`config.mk`:
```
export PLATFORM = ihp-sg13g2
export DESIGN_NAME = pipeline_run_controller
export DESIGN_NICKNAME = d
export VERILOG_FILES = /design/src/rtl/pipeline_run_controller.sv
export SDC_FILE = /design/constraint.sdc
export NUM_CORES = 1
export LEC_CHECK = 0
export ABC_AREA = 1
export ABC_CLOCK_PERIOD_IN_PS = 2700
export BUFFER_PORTS_ARGS = -buffer_cell sg13g2_buf_1
export CORE_ASPECT_RATIO = 1.75
export CORE_MARGIN = 20
export CORE_UTILIZATION = 45
export DETAILED_ROUTE_END_ITERATION = 8
export GPL_TIMING_DRIVEN = 1
export HOLD_SLACK_MARGIN = 0.06
export PLACE_DENSITY = 0.71
export SLEW_MARGIN = 15
export SYNTH_ARGS = -nofsm -noshare
export SYNTH_HDL_FRONTEND = slang
export SYNTH_SLANG_ARGS = --single-unit
```
`constraint.sdc`:
```
create_clock -name clock -period 2.7 [get_ports clock]
set_input_delay 0.54 -clock clock [delete_from_list [all_inputs] [get_ports clock]]
set_output_delay 0.54 -clock clock [all_outputs]
set_load 0.1 [all_outputs]
```
`src/rtl/pipeline_run_controller.sv`:
```
// Run/step/halt sequencer for the five-stage pipeline: gates PC, IF/DEC and
// downstream stage enables from debug commands, load-use stalls and HALT.
module pipeline_run_controller #(
  parameter int PIPE_DRAIN = 3,
  parameter int NB_DRAIN   = 2,
  parameter int NB_CYCLES  = 32
) (
  input  logic                 clock,
  input  logic                 reset,
  input  logic                 run_req_i,
  input  logic                 step_req_i,
  input  logic                 halt_i,
  input  logic                 load_use_stall_i,
  input  logic                 branch_taken_i,
  output logic                 pc_write_o,
  output logic                 if_dec_write_o,
  output logic                 if_dec_flush_o,
  output logic                 dec_ex_bubble_o,
  output logic                 pipe_enable_o,
  output logic                 halted_o,
  output logic                 step_done_o,
  output logic [2:0]           state_o,
  output logic [NB_CYCLES-1:0] cycle_count_o
);

  typedef enum logic [2:0] {
    IDLE   = 3'd0,
    RUN    = 3'd1,
    STEP   = 3'd2,
    DRAIN  = 3'd3,
    HALTED = 3'd4
  } state_t;

  state_t                r_state;
  state_t                w_next;
  logic [NB_DRAIN-1:0]   r_drain_cnt;
  logic [NB_CYCLES-1:0]  r_cycle_cnt;
  logic                  r_step_done;
  logic                  w_halt_go;

  // A stall coincident with HALT holds the current state; HALT is retried next cycle.
  assign w_halt_go = halt_i & ~load_use_stall_i;

  // NOTE: sequential state uses non-blocking (<=) so every register samples
  // pre-edge values regardless of block evaluation order.
  always_ff @(posedge clock) begin
    if (reset) r_state <= IDLE;
    else       r_state <= w_next;
  end

  // NOTE: w_next gets a default before the case so no path leaves it
  // unassigned, which would otherwise infer a latch.
  always_comb begin
    w_next = IDLE;
    case (r_state)
      IDLE: begin
        if (run_req_i)       w_next = RUN;
        else if (step_req_i) w_next = STEP;
        else                 w_next = IDLE;
      end
      RUN:    w_next = w_halt_go ? DRAIN : RUN;
      STEP: begin
        if (w_halt_go)   w_next = DRAIN;
        else if (halt_i) w_next = STEP;
        else             w_next = IDLE;
      end
      DRAIN:  w_next = (r_drain_cnt == '0) ? HALTED : DRAIN;
      HALTED: w_next = HALTED;
      default: w_next = IDLE;
    endcase
  end

  always_comb begin
    pc_write_o      = 1'b0;
    if_dec_write_o  = 1'b0;
    if_dec_flush_o  = 1'b0;
    dec_ex_bubble_o = 1'b0;
    pipe_enable_o   = 1'b0;
    halted_o        = 1'b0;
    case (r_state)
      RUN, STEP: begin
        pipe_enable_o   = 1'b1;
        pc_write_o      = ~(load_use_stall_i | halt_i);
        if_dec_write_o  = ~(load_use_stall_i | halt_i);
        dec_ex_bubble_o = load_use_stall_i;
        if_dec_flush_o  = branch_taken_i & ~load_use_stall_i & ~halt_i;
      end
      DRAIN: begin
        pipe_enable_o   = 1'b1;
        dec_ex_bubble_o = 1'b1;
      end
      HALTED:  halted_o = 1'b1;
      default: ;
    endcase
  end

  // Counter holds the remaining DRAIN cycles after the current one.
  always_ff @(posedge clock) begin
    if (reset)
      r_drain_cnt <= '0;
    else if (r_state != DRAIN && w_next == DRAIN)
      r_drain_cnt <= NB_DRAIN'(PIPE_DRAIN - 1);
    else if (r_state == DRAIN && r_drain_cnt != '0)
      r_drain_cnt <= r_drain_cnt - NB_DRAIN'(1);
  end

  always_ff @(posedge clock) begin
    if (reset)
      r_cycle_cnt <= '0;
    else if (pipe_enable_o && !(&r_cycle_cnt))
      r_cycle_cnt <= r_cycle_cnt + NB_CYCLES'(1);
  end

  always_ff @(posedge clock) begin
    if (reset) r_step_done <= 1'b0;
    else       r_step_done <= (r_state == STEP) && (w_next == IDLE);
  end

  assign step_done_o   = r_step_done;
  assign state_o       = r_state;
  assign cycle_count_o = r_cycle_cnt;

endmodule

```
[After elaboration in Yosys (flattened, before gate mapping)]
Cells that the tools add are included.
Word-level totals
  output and inout bits: 42
  input port bits: 7
  register bits after elaboration: 38
Cells by class
  add/sub/neg operators: 2
  muxes and demuxes: 14
  eq/ne operators: 6
  reduce and logical (&&, ||, !) cells: 14
  bitwise gates (word level): 7
Operator list (number)
  adder 32 x 1 -> 32 bit (second input constant): 1
  AND reduction 32 bit: 1
  one-hot mux 3 bit (5 select lines): 1
  2-to-1 mux 2 bit: 7
  == test 3 x 2 -> 1 bit (second input constant): 3
  logical NOT 3 bit: 2
  logical AND 1 bit: 4
  2-to-1 mux 1 bit: 4
  nonzero test 2 bit: 2
  OR reduction 2 bit: 2
  AND 1 bit: 3
  == test 3 x 1 -> 1 bit (second input constant): 1
  == test 3 bit (second input constant): 1
  2-to-1 mux 3 bit: 1
  != test 3 x 2 -> 1 bit (second input constant): 1
  NOT 1 bit: 3
  OR reduction 3 bit: 1
  logical NOT 2 bit: 1
  one-hot mux 1 bit (2 select lines): 1
  subtractor 2 x 1 -> 2 bit (second input constant): 1
  logical NOT 1 bit: 1
  bitwise OR 1 bit: 1

[Longest topological paths before layout]
Gate-level depths: netlist of run 1.
  depth after elaboration: 7
  mapped depth: 17
  depth with buffers taken out: 15

[Worst setup path after synthesis of run 1]
Ideal clock, no wire load.
  kind: register -> output
  from: reg r_state[1] (netlist: state_o[1])
  to: out if_dec_flush_o
  path buffers: 0
  arrival time: 2.315 ns
  path slack: -0.155 ns
  cell stages (with the launch flop): 6
  path through: dfrbpq_1 inv_1 nor3_1 nor2_1 nor3_1 and2_1
On the way
  cells in the longest elaborated chain, start to end: 3
  elaborated cells between the ends (all ways): 4
Ends and longest elaborated chain
  start: declaration: RTL line 34  | state_t r_state;
  start signal: assignment: RTL line 48  | else r_state <= w_next;
  == test 3 x 2 -> 1 bit / == test 3 x 1 -> 1 bit (equally long branches): RTL line 80  | case (r_state)
  OR reduction 2 bit (*): RTL line 80
  2-to-1 mux 1 bit (*): RTL line 80
  end: declaration: RTL line 17  | output logic if_dec_flush_o,
Every way passes the cells marked *; elsewhere a longest branch is shown, timed or not.

[Final worst setup path of run 1]
  from: reg r_cycle_cnt[0] (netlist: cycle_count_o[0])
  to: reg r_cycle_cnt[0] (netlist: cycle_count_o[0])
On the way
  cells in the longest elaborated chain, start to end: 3
  elaborated cells between the ends (all ways): 4
Ends and longest elaborated chain
  start: declaration: RTL line 37  | logic [NB_CYCLES-1:0] r_cycle_cnt;
  start signal: assignment: RTL line 111  | r_cycle_cnt <= r_cycle_cnt + NB_CYCLES'(1);
  parallel branches: the longest is 3 deep, another holds adder 32 x 1 -> 32 bit
Several ways; the timed one is not identified.
A chain may end at the register's enable or synchronous reset.

==> reports/results.txt, run 1 <==
Setup CP Type: reg2reg
Grt peak-use layer: Metal2
Min Tclk post-route: 2.47 ns
#FFs+latches synth: 38
Leak: 0.241 µW
Hold Startpoint: cycle_count_o[18]
Routed wire length per instance: 18.8 µm
DP HPWL: 6140 µm
First-pass GRT wire length: 12000 µm
Crit-path max cell delay: 0.22 ns
Sequential share of the synthesized area: 0.467
Mean Syn Cell Area: 13.7 µm²
IO Pins: 49
GRT Residual Overflow: 0
Slew Viols, Final: 0
Htree depth: 3
Metal4 Track Usage GR: 0
Metal4 routed WL: 133 µm
Diode count: 0
Cts bufs inserted: 9
Via count: 1971
Cell Count Post-Placement: 379
Least-Margin Pin Slew: 0.443 ns
Post-Synthesis Cells: 290
Worst IR Drop VDD: 4.12 mV
Initial drt markers: 70
Top-count cell post-synth: nand2_1
Core area: 8530 µm²
Top cell by count, worst path: nor3_2
CP top delay family: simple AND/OR/NAND/NOR gates
Final Cycle Share: 0.915
Final nets: 404
Yosys top cell by area: dfrbpq_1
Synth cell types: 24
Endpoint type of the worst setup path: flip-flop
Maximum clock insertion buffer count: 2
Worst setup path startpoint: cycle_count_o[0]
Setup ws final: 0.229 ns
Largest net degree at the start of global routing: 9
Clk slew on worst S/H paths: 0.04 ns
GR Layer Usage Metal3: 0.0783
Worst hold path class: reg2reg
Dominant synthesized flop cell: dfrbpq_1
Die height: 164 µm
DRT Pass-1 Iters: 4
CP Cell Sequence: nand2_2 -> nor3_2 -> nand4_1 -> nor3_2 -> nand4_1 -> nor3_2 -> nand4_1 -> nor3_2 -> nand4_1 -> nor3_2 -> nand3_1 -> buf_2 -> buf_1 -> nand3_1 -> nand2_1 -> nor2_1
Initial cell density of the core: 0.467
CP max-delay cell: dfrbpq_2
Vias per std cell: 4.96
PwrDens: 262 nW/µm²
Post-synth top cells: 51 x nand2_1, 41 x inv_1, 38 x dfrbpq_1, 31 x nor2_1, 30 x a21oi_1
F_max: 405 MHz
Cell Rows: 32
Worst Path Buf+Inv: 2
Antenna Nets Post-Route: 0
Max Cap Viol: 0
Cell Count, Final, Fillers Out: 397
Metal2 wire length: 4620 µm
CP required: 2.81 ns
CP Launch Type: flip-flop
GPL Wtd Cong: 0.534
Outcome: completed
Worst r2r src: cycle_count_o[0]
Remaining DRCs: 0
Yosys Warn Count: 1
Power consumption: 1260 µW
Util after Layout: 0.563
Place WS: 0.246 ns
Worst skew pair latency: 0.23 ns
DIE AREA: 18300 µm²
Metal2 usage in global routing: 0.181
Global-route usage over all layers: 0.0612
Num Clock Sinks: 38
Tap cells: 0
Synth-to-layout area growth: 20.6%
Root buf cell: buf_4
Dominant cells by area after synthesis: dfrbpq_1 47%, nand2_1 9.3%, a21oi_1 6.8%
Setup TNS: 0 ns
Initial antenna violation count: 0
Max-fanout violation count: 0
Setup-failing EPs final: 0
Final Hold Vio Count: 0
Critical path peak fanout: 7
Port buffer count: 48
Slew HR: 0.823
Vias in the first global route: 1967
Critical Path AT: 2.58 ns
Share of layout cells above drive strength 1: 0.0579
Final wirelength: 7470 µm
Synthesized cell area: 3980 µm²
Fillers: 523
Top cell type's share of synthesized area: 0.467
Metal3 Routed Length: 2720 µm
CTS tree: built
Die width: 111 µm
Clk_skew: 0.00673 ns
==> path summary, 6_finish.rpt <==
path              slack, ns  cells past startpoint           endpoint
setup / recovery       0.23                     16   cycle_count_o[0]
hold / removal         0.31                      2  cycle_count_o[18]
setup reg to reg       0.23                     16   cycle_count_o[0]
hold reg to reg        0.31                      2  cycle_count_o[18]
==> where the power goes <==
group | switching (µW) | internal, µW | total (µW)
Sequential | 15.4 | 790 | 805
Combinational | 163 | 41.2 | 204
Clock | 124 | 124 | 249
Total | 303 | 955 | 1260
==> tightest hold or removal path: stages, from the launching register on <==
cell and delay (ns):
dfrbpq_1 0.20, a21oi_1 0.05, nor2_1 0.03
==> cells by family (layout without fill, tap and decap cells) <==
family | Yosys count | in the layout | share of synthesized area
compound gates | 34 | 34 | 0.0774
buf+inv | 53 | 123 | 0.0879
flops | 38 | 38 | 0.467
simple gates | 154 | 154 | 0.329
xor+xnor | 10 | 10 | 0.0364
other cells | 1 | 38 | 0.00182
==> cell usage in the layout, fill, tap and decap left out, types with 10 or more instances in the layout <==
cell type  netlist  final
buf_1            7     68
nand2_1         51     51
inv_1           41     43
tiehi            1     38
dfrbpq_1        38     35
nor2_1          31     31
a21oi_1         30     30
nand3_1         23     23
nor3_1          15     14
nor2b_1         10     10
buf_4            3     10
==> area by class of cell <==
class,instances,area [µm²],area share
timing repair buffer,71,526,0.109
clock buffer,9,131,0.0272
tie,38,276,0.0574
multi-input combinational,198,1770,0.369
clock inverter,2,10.9,0.00227
sequential,38,1870,0.388
inverter,41,223,0.0464
==> stage by stage <==
stage,instance area [µm²],hold WS (ns)
after global placement,4600,0.297
after detailed placement,4600,0.309
after CTS,4740,0.320
after global routing,4810,0.340
after floorplan,4260,0.280
final,4810,0.312
==> registers in the layout, indices dropped and copies added, names as in the netlist <==
name,flops
cycle_count_o,32
step_done_o,1
state_o,3
r_drain_cnt,2
==> repair_timing <==
| action | CTS | global route |
|---|---|---|
| hold buffers | 0 | 0 |
| endpoints found under the setup margin | 0 | 11 |
| gates resized for setup | 0 | 7 |
| setup buffers | 0 | 7 |
==> metal layers <==
layer	up-vias	part of all wire
Metal1	1137	-
Metal2	810	0.62
Metal3	24	0.36
Metal4	0	0.018
Metal5	-	0
No activity file was read; power rests on OpenSTA's default activity.
==> run 2: changes to the inputs <==
- ABC_CLOCK_PERIOD_IN_PS: 2700 -> 2200
- PLACE_DENSITY: 0.71 -> 0.74
- TNS_END_PERCENT: not set -> 5
- clock period: 2.7 -> 2.2 ns (I/O delays scaled with it)
==> run 2 against run 1 <==
Compared with the run above: sequential share of layout area is 0.87 points lower; design area is 2.5% higher; critical path depth is 1 lower; die area stayed put; wire length is 1.5% higher; flip-flop and latch count stayed put; largest power group unchanged.
==> reports/results.txt, run 2 (synthesis results as in run 1) <==
Outcome: completed (unchanged)
Critical Path AT: 2.29 ns (was 2.58 ns)
Maximum clock insertion buffer count: 2 (unchanged)
Setup-failing EPs final: 0 (unchanged)
IO Pins: 49 (unchanged)
Die width: 111 µm (unchanged)
Synth-to-layout area growth: 23.6% (was 20.6%)
Vias in the first global route: 2029 (was 1967)
Largest net degree at the start of global routing: 9 (unchanged)
Initial drt markers: 114 (was 70)
Commonest non-fill, non-tap cells in the layout: 77 x buf_1, 51 x nand2_1, 41 x inv_1 (was 68 x buf_1, 51 x nand2_1, 43 x inv_1)
RSZ-0062 raised after global routing: true
Tap cells: 0 (unchanged)
Clk slew on worst S/H paths: 0.04 ns (about the same)
Final wirelength: 7590 µm (was 7470 µm)
Routed wire length per instance: 18.5 µm (was 18.8 µm)
CTS tree: built (unchanged)
Cts bufs inserted: 9 (unchanged)
GRT Residual Overflow: 0 (unchanged)
F_max: 457 MHz (was 405 MHz)
Via count: 2101 (was 1971)
Clk_skew: 0.00517 ns (was 0.00673 ns)
DP Area: 4700 µm² (was 4600 µm²)
Worst skew pair latency: 0.23 ns (about the same)
Metal4 Track Usage GR: 0 (unchanged)
Slew Viols, Final: 0 (unchanged)
Leak: 0.233 µW (was 0.241 µW)
Grt peak-use layer: Metal2 (unchanged)
Vias per std cell: 5.12 (was 4.96)
Metal2 usage in global routing: 0.189 (was 0.181)
Most common cell after layout, fill and taps aside: buf_1 (unchanged)
DRT Pass-1 Iters: 4 (unchanged)
Max Cap Viol: 0 (unchanged)
Core area: 8530 µm² (unchanged)
CP Launch Type: flip-flop (unchanged)
Antenna Nets Post-Route: 0 (unchanged)
Die height: 164 µm (unchanged)
Share of layout cells above drive strength 1: 0.0805 (was 0.0579)
Largest register FFs: 32 (unchanged)
Max-fanout violation count: 0 (unchanged)
Htree depth: 3 (unchanged)
Diode count: 0 (unchanged)
Initial cell density of the core: 0.467 (unchanged)
Global-route usage over all layers: 0.0624 (was 0.0612)
PwrDens: 322 nW/µm² (was 262 nW/µm²)
Cell Count, Final, Fillers Out: 410 (was 397)
Least-Margin Pin Slew: 0.438 ns (was 0.443 ns)
Final Hold Vio Count: 0 (unchanged)
First-pass GRT wire length: 12400 µm (was 12000 µm)
# hold bufs at CTS: 0 (unchanged)
Min Tclk post-route: 2.19 ns (was 2.47 ns)
Remaining DRCs: 0 (unchanged)
Num Clock Sinks: 38 (unchanged)
Setup CP Type: reg2reg (unchanged)
GPL Wtd Cong: 0.530 (was 0.534)
Post-route cell area: 4930 µm² (was 4810 µm²)
Final Cycle Share: 0.995 (was 0.915)
Cell Rows: 32 (unchanged)
Final nets: 412 (was 404)
Port buffer count: 48 (unchanged)
Worst hold path class: reg2reg (unchanged)
GR Layer Usage Metal3: 0.0771 (was 0.0783)
DIE AREA: 18300 µm² (unchanged)
Setup TNS: 0 ns (unchanged)
Root buf cell: buf_4 (unchanged)
Slew HR: 0.825 (was 0.823)
DP HPWL: 6200 µm (was 6140 µm)
Worst IR Drop VDD: 4.08 mV (was 4.12 mV)
CP required: 2.30 ns (was 2.81 ns)
Endpoint type of the worst setup path: flip-flop (unchanged)
Initial antenna violation count: 0 (unchanged)
Cell Count Post-Placement: 390 (was 379)
Critical path peak fanout: 3 (was 7)
run 2: layer usage:
layer   vias to the layer above  part of all wire  routed length [µm]
Metal4                        0             0.036                 271
Metal1                     1160                 -                   -
Metal3                       56              0.37                2810
Metal2                      885              0.59                4510
Metal5                        -                 0                   0
run 2: what timing repair did:
| action | in CTS | in global routing |
|---|---|---|
| endpoints found under the hold margin | 0 | 0 |
| endpoints found under the setup margin | 3 | 32 |
| setup buffers | 1 | 3 |
| pin swaps | 2 | 5 |
| gates resized for setup | 0 | 6 |
run 2: path summary, 6_finish.rpt:
path	end	cells after the start	startpoint	slack [ns]
max reg2reg	cycle_count_o[25]	15	cycle_count_o[3]	0.01
min reg2reg	r_drain_cnt[1]	2	r_drain_cnt[1]	0.31
min	r_drain_cnt[1]	2	r_drain_cnt[1]	0.31
max	cycle_count_o[25]	15	cycle_count_o[3]	0.01
run 2: through the flow:
| step | power [µW] | hold WS [ns] | setup slack (ns) | util |
|---|---|---|---|---|
| after detailed placement | 1260 | 0.303 | 0.0102 | 0.551 |
| final | 1580 | 0.314 | 0.0108 | 0.577 |
| after CTS | 1600 | 0.315 | 0.000720 | 0.572 |
| after floorplan | 1210 | 0.280 | -0.0861 | - |
| after global placement | 1250 | 0.292 | 0.0948 | 0.551 |
| after global routing | 1650 | 0.334 | -0.141 | 0.577 |
run 2: area by class of cell:
class                      count  area, µm²
clock buffer                  14        167
clock inverter                 2       10.9
fill                         523       3610
inverter                      41        227
multi-input combinational    198       1780
sequential                    38       1870
tie                           38        276
timing repair buffer          79        591
run 2: worst max-delay path: stages, from the launching register on:
cell and delay, ns:
dfrbpq_2 0.20, inv_2 0.04, nor3_2 0.13, nand4_1 0.17, nor3_2 0.11, buf_1 0.12
nand4_1 0.14, nor3_2 0.14, nand4_1 0.16, nor3_1 0.17, nand4_1 0.15, buf_2 0.12
nor2_1 0.11, xnor2_1 0.12, nand3_1 0.10, a21oi_1 0.10
run 2: report_power, final:
part	switching [µW]	total (µW)	internal, µW
Sequential	17.2	986	969
Combinational	204	259	54.7
Clock	162	340	178
==> run 3: changes to the inputs <==
- MAX_ROUTING_LAYER: not set -> Metal4
==> run 3 against run 2 <==
Compared with the run above: non-clock buffer count unchanged; clock-buffer cell count unchanged; utilization unchanged; critical path type unchanged; largest power group unchanged.
==> reports/results.txt, run 3 (synthesis results as in run 1) <==
Antenna Nets Post-Route: 0 (unchanged)
Largest net degree at the start of global routing: 9 (unchanged)
DIE AREA: 18300 µm² (unchanged)
Critical Path AT: 2.29 ns (about the same)
Commonest non-fill, non-tap cells in the layout: 77 x buf_1, 51 x nand2_1, 41 x inv_1 (unchanged)
Most common cell after layout, fill and taps aside: buf_1 (unchanged)
Place WS: 0.0102 ns (unchanged)
Htree depth: 3 (unchanged)
Clk_skew: 0.00514 ns (was 0.00517 ns)
IO Pins: 49 (unchanged)
DRT Pass-1 Iters: 4 (unchanged)
Core area: 8530 µm² (unchanged)
Setup ws final: 0.00155 ns (was 0.0108 ns)
CP Launch Type: flip-flop (unchanged)
Leak: 0.233 µW (unchanged)
F_max: 455 MHz (was 457 MHz)
CTS tree: built (unchanged)
Outcome: completed (unchanged)
Largest register FFs: 32 (unchanged)
CP Cell Sequence: inv_2 -> nor3_2 -> nand4_1 -> nor3_2 -> buf_1 -> nand4_1 -> nor3_2 -> nand4_1 -> nor3_1 -> nand4_1 -> buf_2 -> nor2_1 -> xnor2_1 -> nand3_1 -> a21oi_1 (unchanged)
CP max-delay cell: dfrbpq_2 (unchanged)
Die height: 164 µm (unchanged)
Min Tclk post-route: 2.20 ns (was 2.19 ns)
Initial drt markers: 117 (was 114)
Vias in the first global route: 2043 (was 2029)
GPL Wtd Cong: 0.657 (was 0.530)
Max-fanout violation count: 0 (unchanged)
Global-route usage over all layers: 0.0875 (was 0.0624)
Routed wire length per instance: 18.6 µm (was 18.5 µm)
Setup CP Type: reg2reg (unchanged)
Synth-to-layout area growth: 23.6% (unchanged)
Setup-failing EPs final: 0 (unchanged)
Metal2 wire length: 4590 µm (was 4510 µm)
Remaining DRCs: 0 (unchanged)
Slew Viols, Final: 0 (unchanged)
Metal4 routed WL: 200 µm (was 271 µm)
Worst skew pair latency: 0.23 ns (about the same)
Slew HR: 0.825 (about the same)
Die width: 111 µm (unchanged)
First-pass GRT wire length: 12400 µm (about the same)
Port buffer count: 48 (unchanged)
Worst r2r src: cycle_count_o[3] (unchanged)
Cell Rows: 32 (unchanged)
Top cell by count, worst path: nand4_1 (unchanged)
GRT Residual Overflow: 0 (unchanged)
Final Hold Vio Count: 0 (unchanged)
Initial cell density of the core: 0.467 (unchanged)
Top Layer Used: Metal4 (unchanged)
Clk slew on worst S/H paths: 0.04 ns (about the same)
Hold Startpoint: r_drain_cnt[1] (unchanged)
Diode count: 0 (unchanged)
Via count: 2072 (was 2101)
Root buf cell: buf_4 (unchanged)
DP HPWL: 6200 µm (unchanged)
Vias per std cell: 5.05 (was 5.12)
Least-Margin Pin Slew: 0.438 ns (about the same)
Critical path peak fanout: 3 (unchanged)
PwrDens: 322 nW/µm² (about the same)
Worst setup path startpoint: cycle_count_o[3] (unchanged)
Endpoint type of the worst setup path: flip-flop (unchanged)
Initial antenna violation count: 0 (unchanged)
CP required: 2.30 ns (about the same)
Metal3 Routed Length: 2820 µm (was 2810 µm)
CP top delay family: simple AND/OR/NAND/NOR gates (unchanged)
Hold_ws: 0.314 ns (about the same)
Share of layout cells above drive strength 1: 0.0805 (unchanged)
Final Cycle Share: 0.999 (was 0.995)
Final wirelength: 7610 µm (was 7590 µm)
Max Cap Viol: 0 (unchanged)
Final nets: 412 (unchanged)
Maximum clock insertion buffer count: 2 (unchanged)
Worst IR Drop VDD: 4.08 mV (about the same)
Worst hold path class: reg2reg (unchanged)
Num Clock Sinks: 38 (unchanged)
Crit-path max cell delay: 0.20 ns (about the same)
RSZ-0062 raised after global routing: true (unchanged)
Worst Path Buf+Inv: 3 (unchanged)
Cts bufs inserted: 9 (unchanged)
Tap cells: 0 (unchanged)
==> run 3: stage by stage <==
step	area, µm²	utilization	power [µW]	TNS [ns]	std cells
after detailed placement	4700	0.551	1260	0	390
after floorplan	4270	-	1210	-1.69	327
after global placement	4700	0.551	1250	0	390
after CTS	4880	0.572	1600	0	407
final	4930	0.577	1580	0	410
after global routing	4930	0.577	1650	-3.15	410
==> run 3: what timing repair did <==
action	4_1_cts	5_1_grt
hold buffers	0	0
hold endpoints to repair	0	0
gates resized for setup	0	6
setup buffers	1	3
endpoints found under the setup margin	3	32
pin swaps	2	5
==> run 3: per-layer routing <==
| layer | vias up | global-route usage |
|---|---|---|
| Metal1 | 1159 | - |
| Metal2 | 867 | 0.189 |
| Metal3 | 46 | 0.0769 |
| Metal4 | 0 | 0 |
| Metal5 | - | - |
==> run 3: cell type report <==
class	count	area (µm²)
tie	38	276
multi-input combinational	198	1780
fill	523	3610
timing repair buffer	79	591
inverter	41	227
clock inverter	2	10.9
sequential	38	1870
clock buffer	14	167
==> run 3: worst reg2reg max path: cells and delay by family (launching register included) <==
| family | cells | stage delay, ns |
|---|---|---|
| xor gates and xnor gates | 1 | 0.12 |
| buffers and inverters | 3 | 0.28 |
| and+or+nand+nor | 10 | 1.38 |
| AOI/OAI and AO/OA | 1 | 0.10 |
| DFF | 1 | 0.20 |
==> run 3: path summary, 6_finish.rpt <==
| path | slack [ns] | cells past startpoint | to |
|---|---|---|---|
| hold reg to reg | 0.31 | 2 | r_drain_cnt[1] |
| setup / recovery | 0.002 | 15 | cycle_count_o[25] |
| setup reg to reg | 0.002 | 15 | cycle_count_o[25] |
| hold / removal | 0.31 | 2 | r_drain_cnt[1] |
==> run 3: report_power, final <==
part           internal, µW  switching [µW]  total [µW]
logic                  54.7             204         258
clock network           178             162         340
registers               969            17.3         986
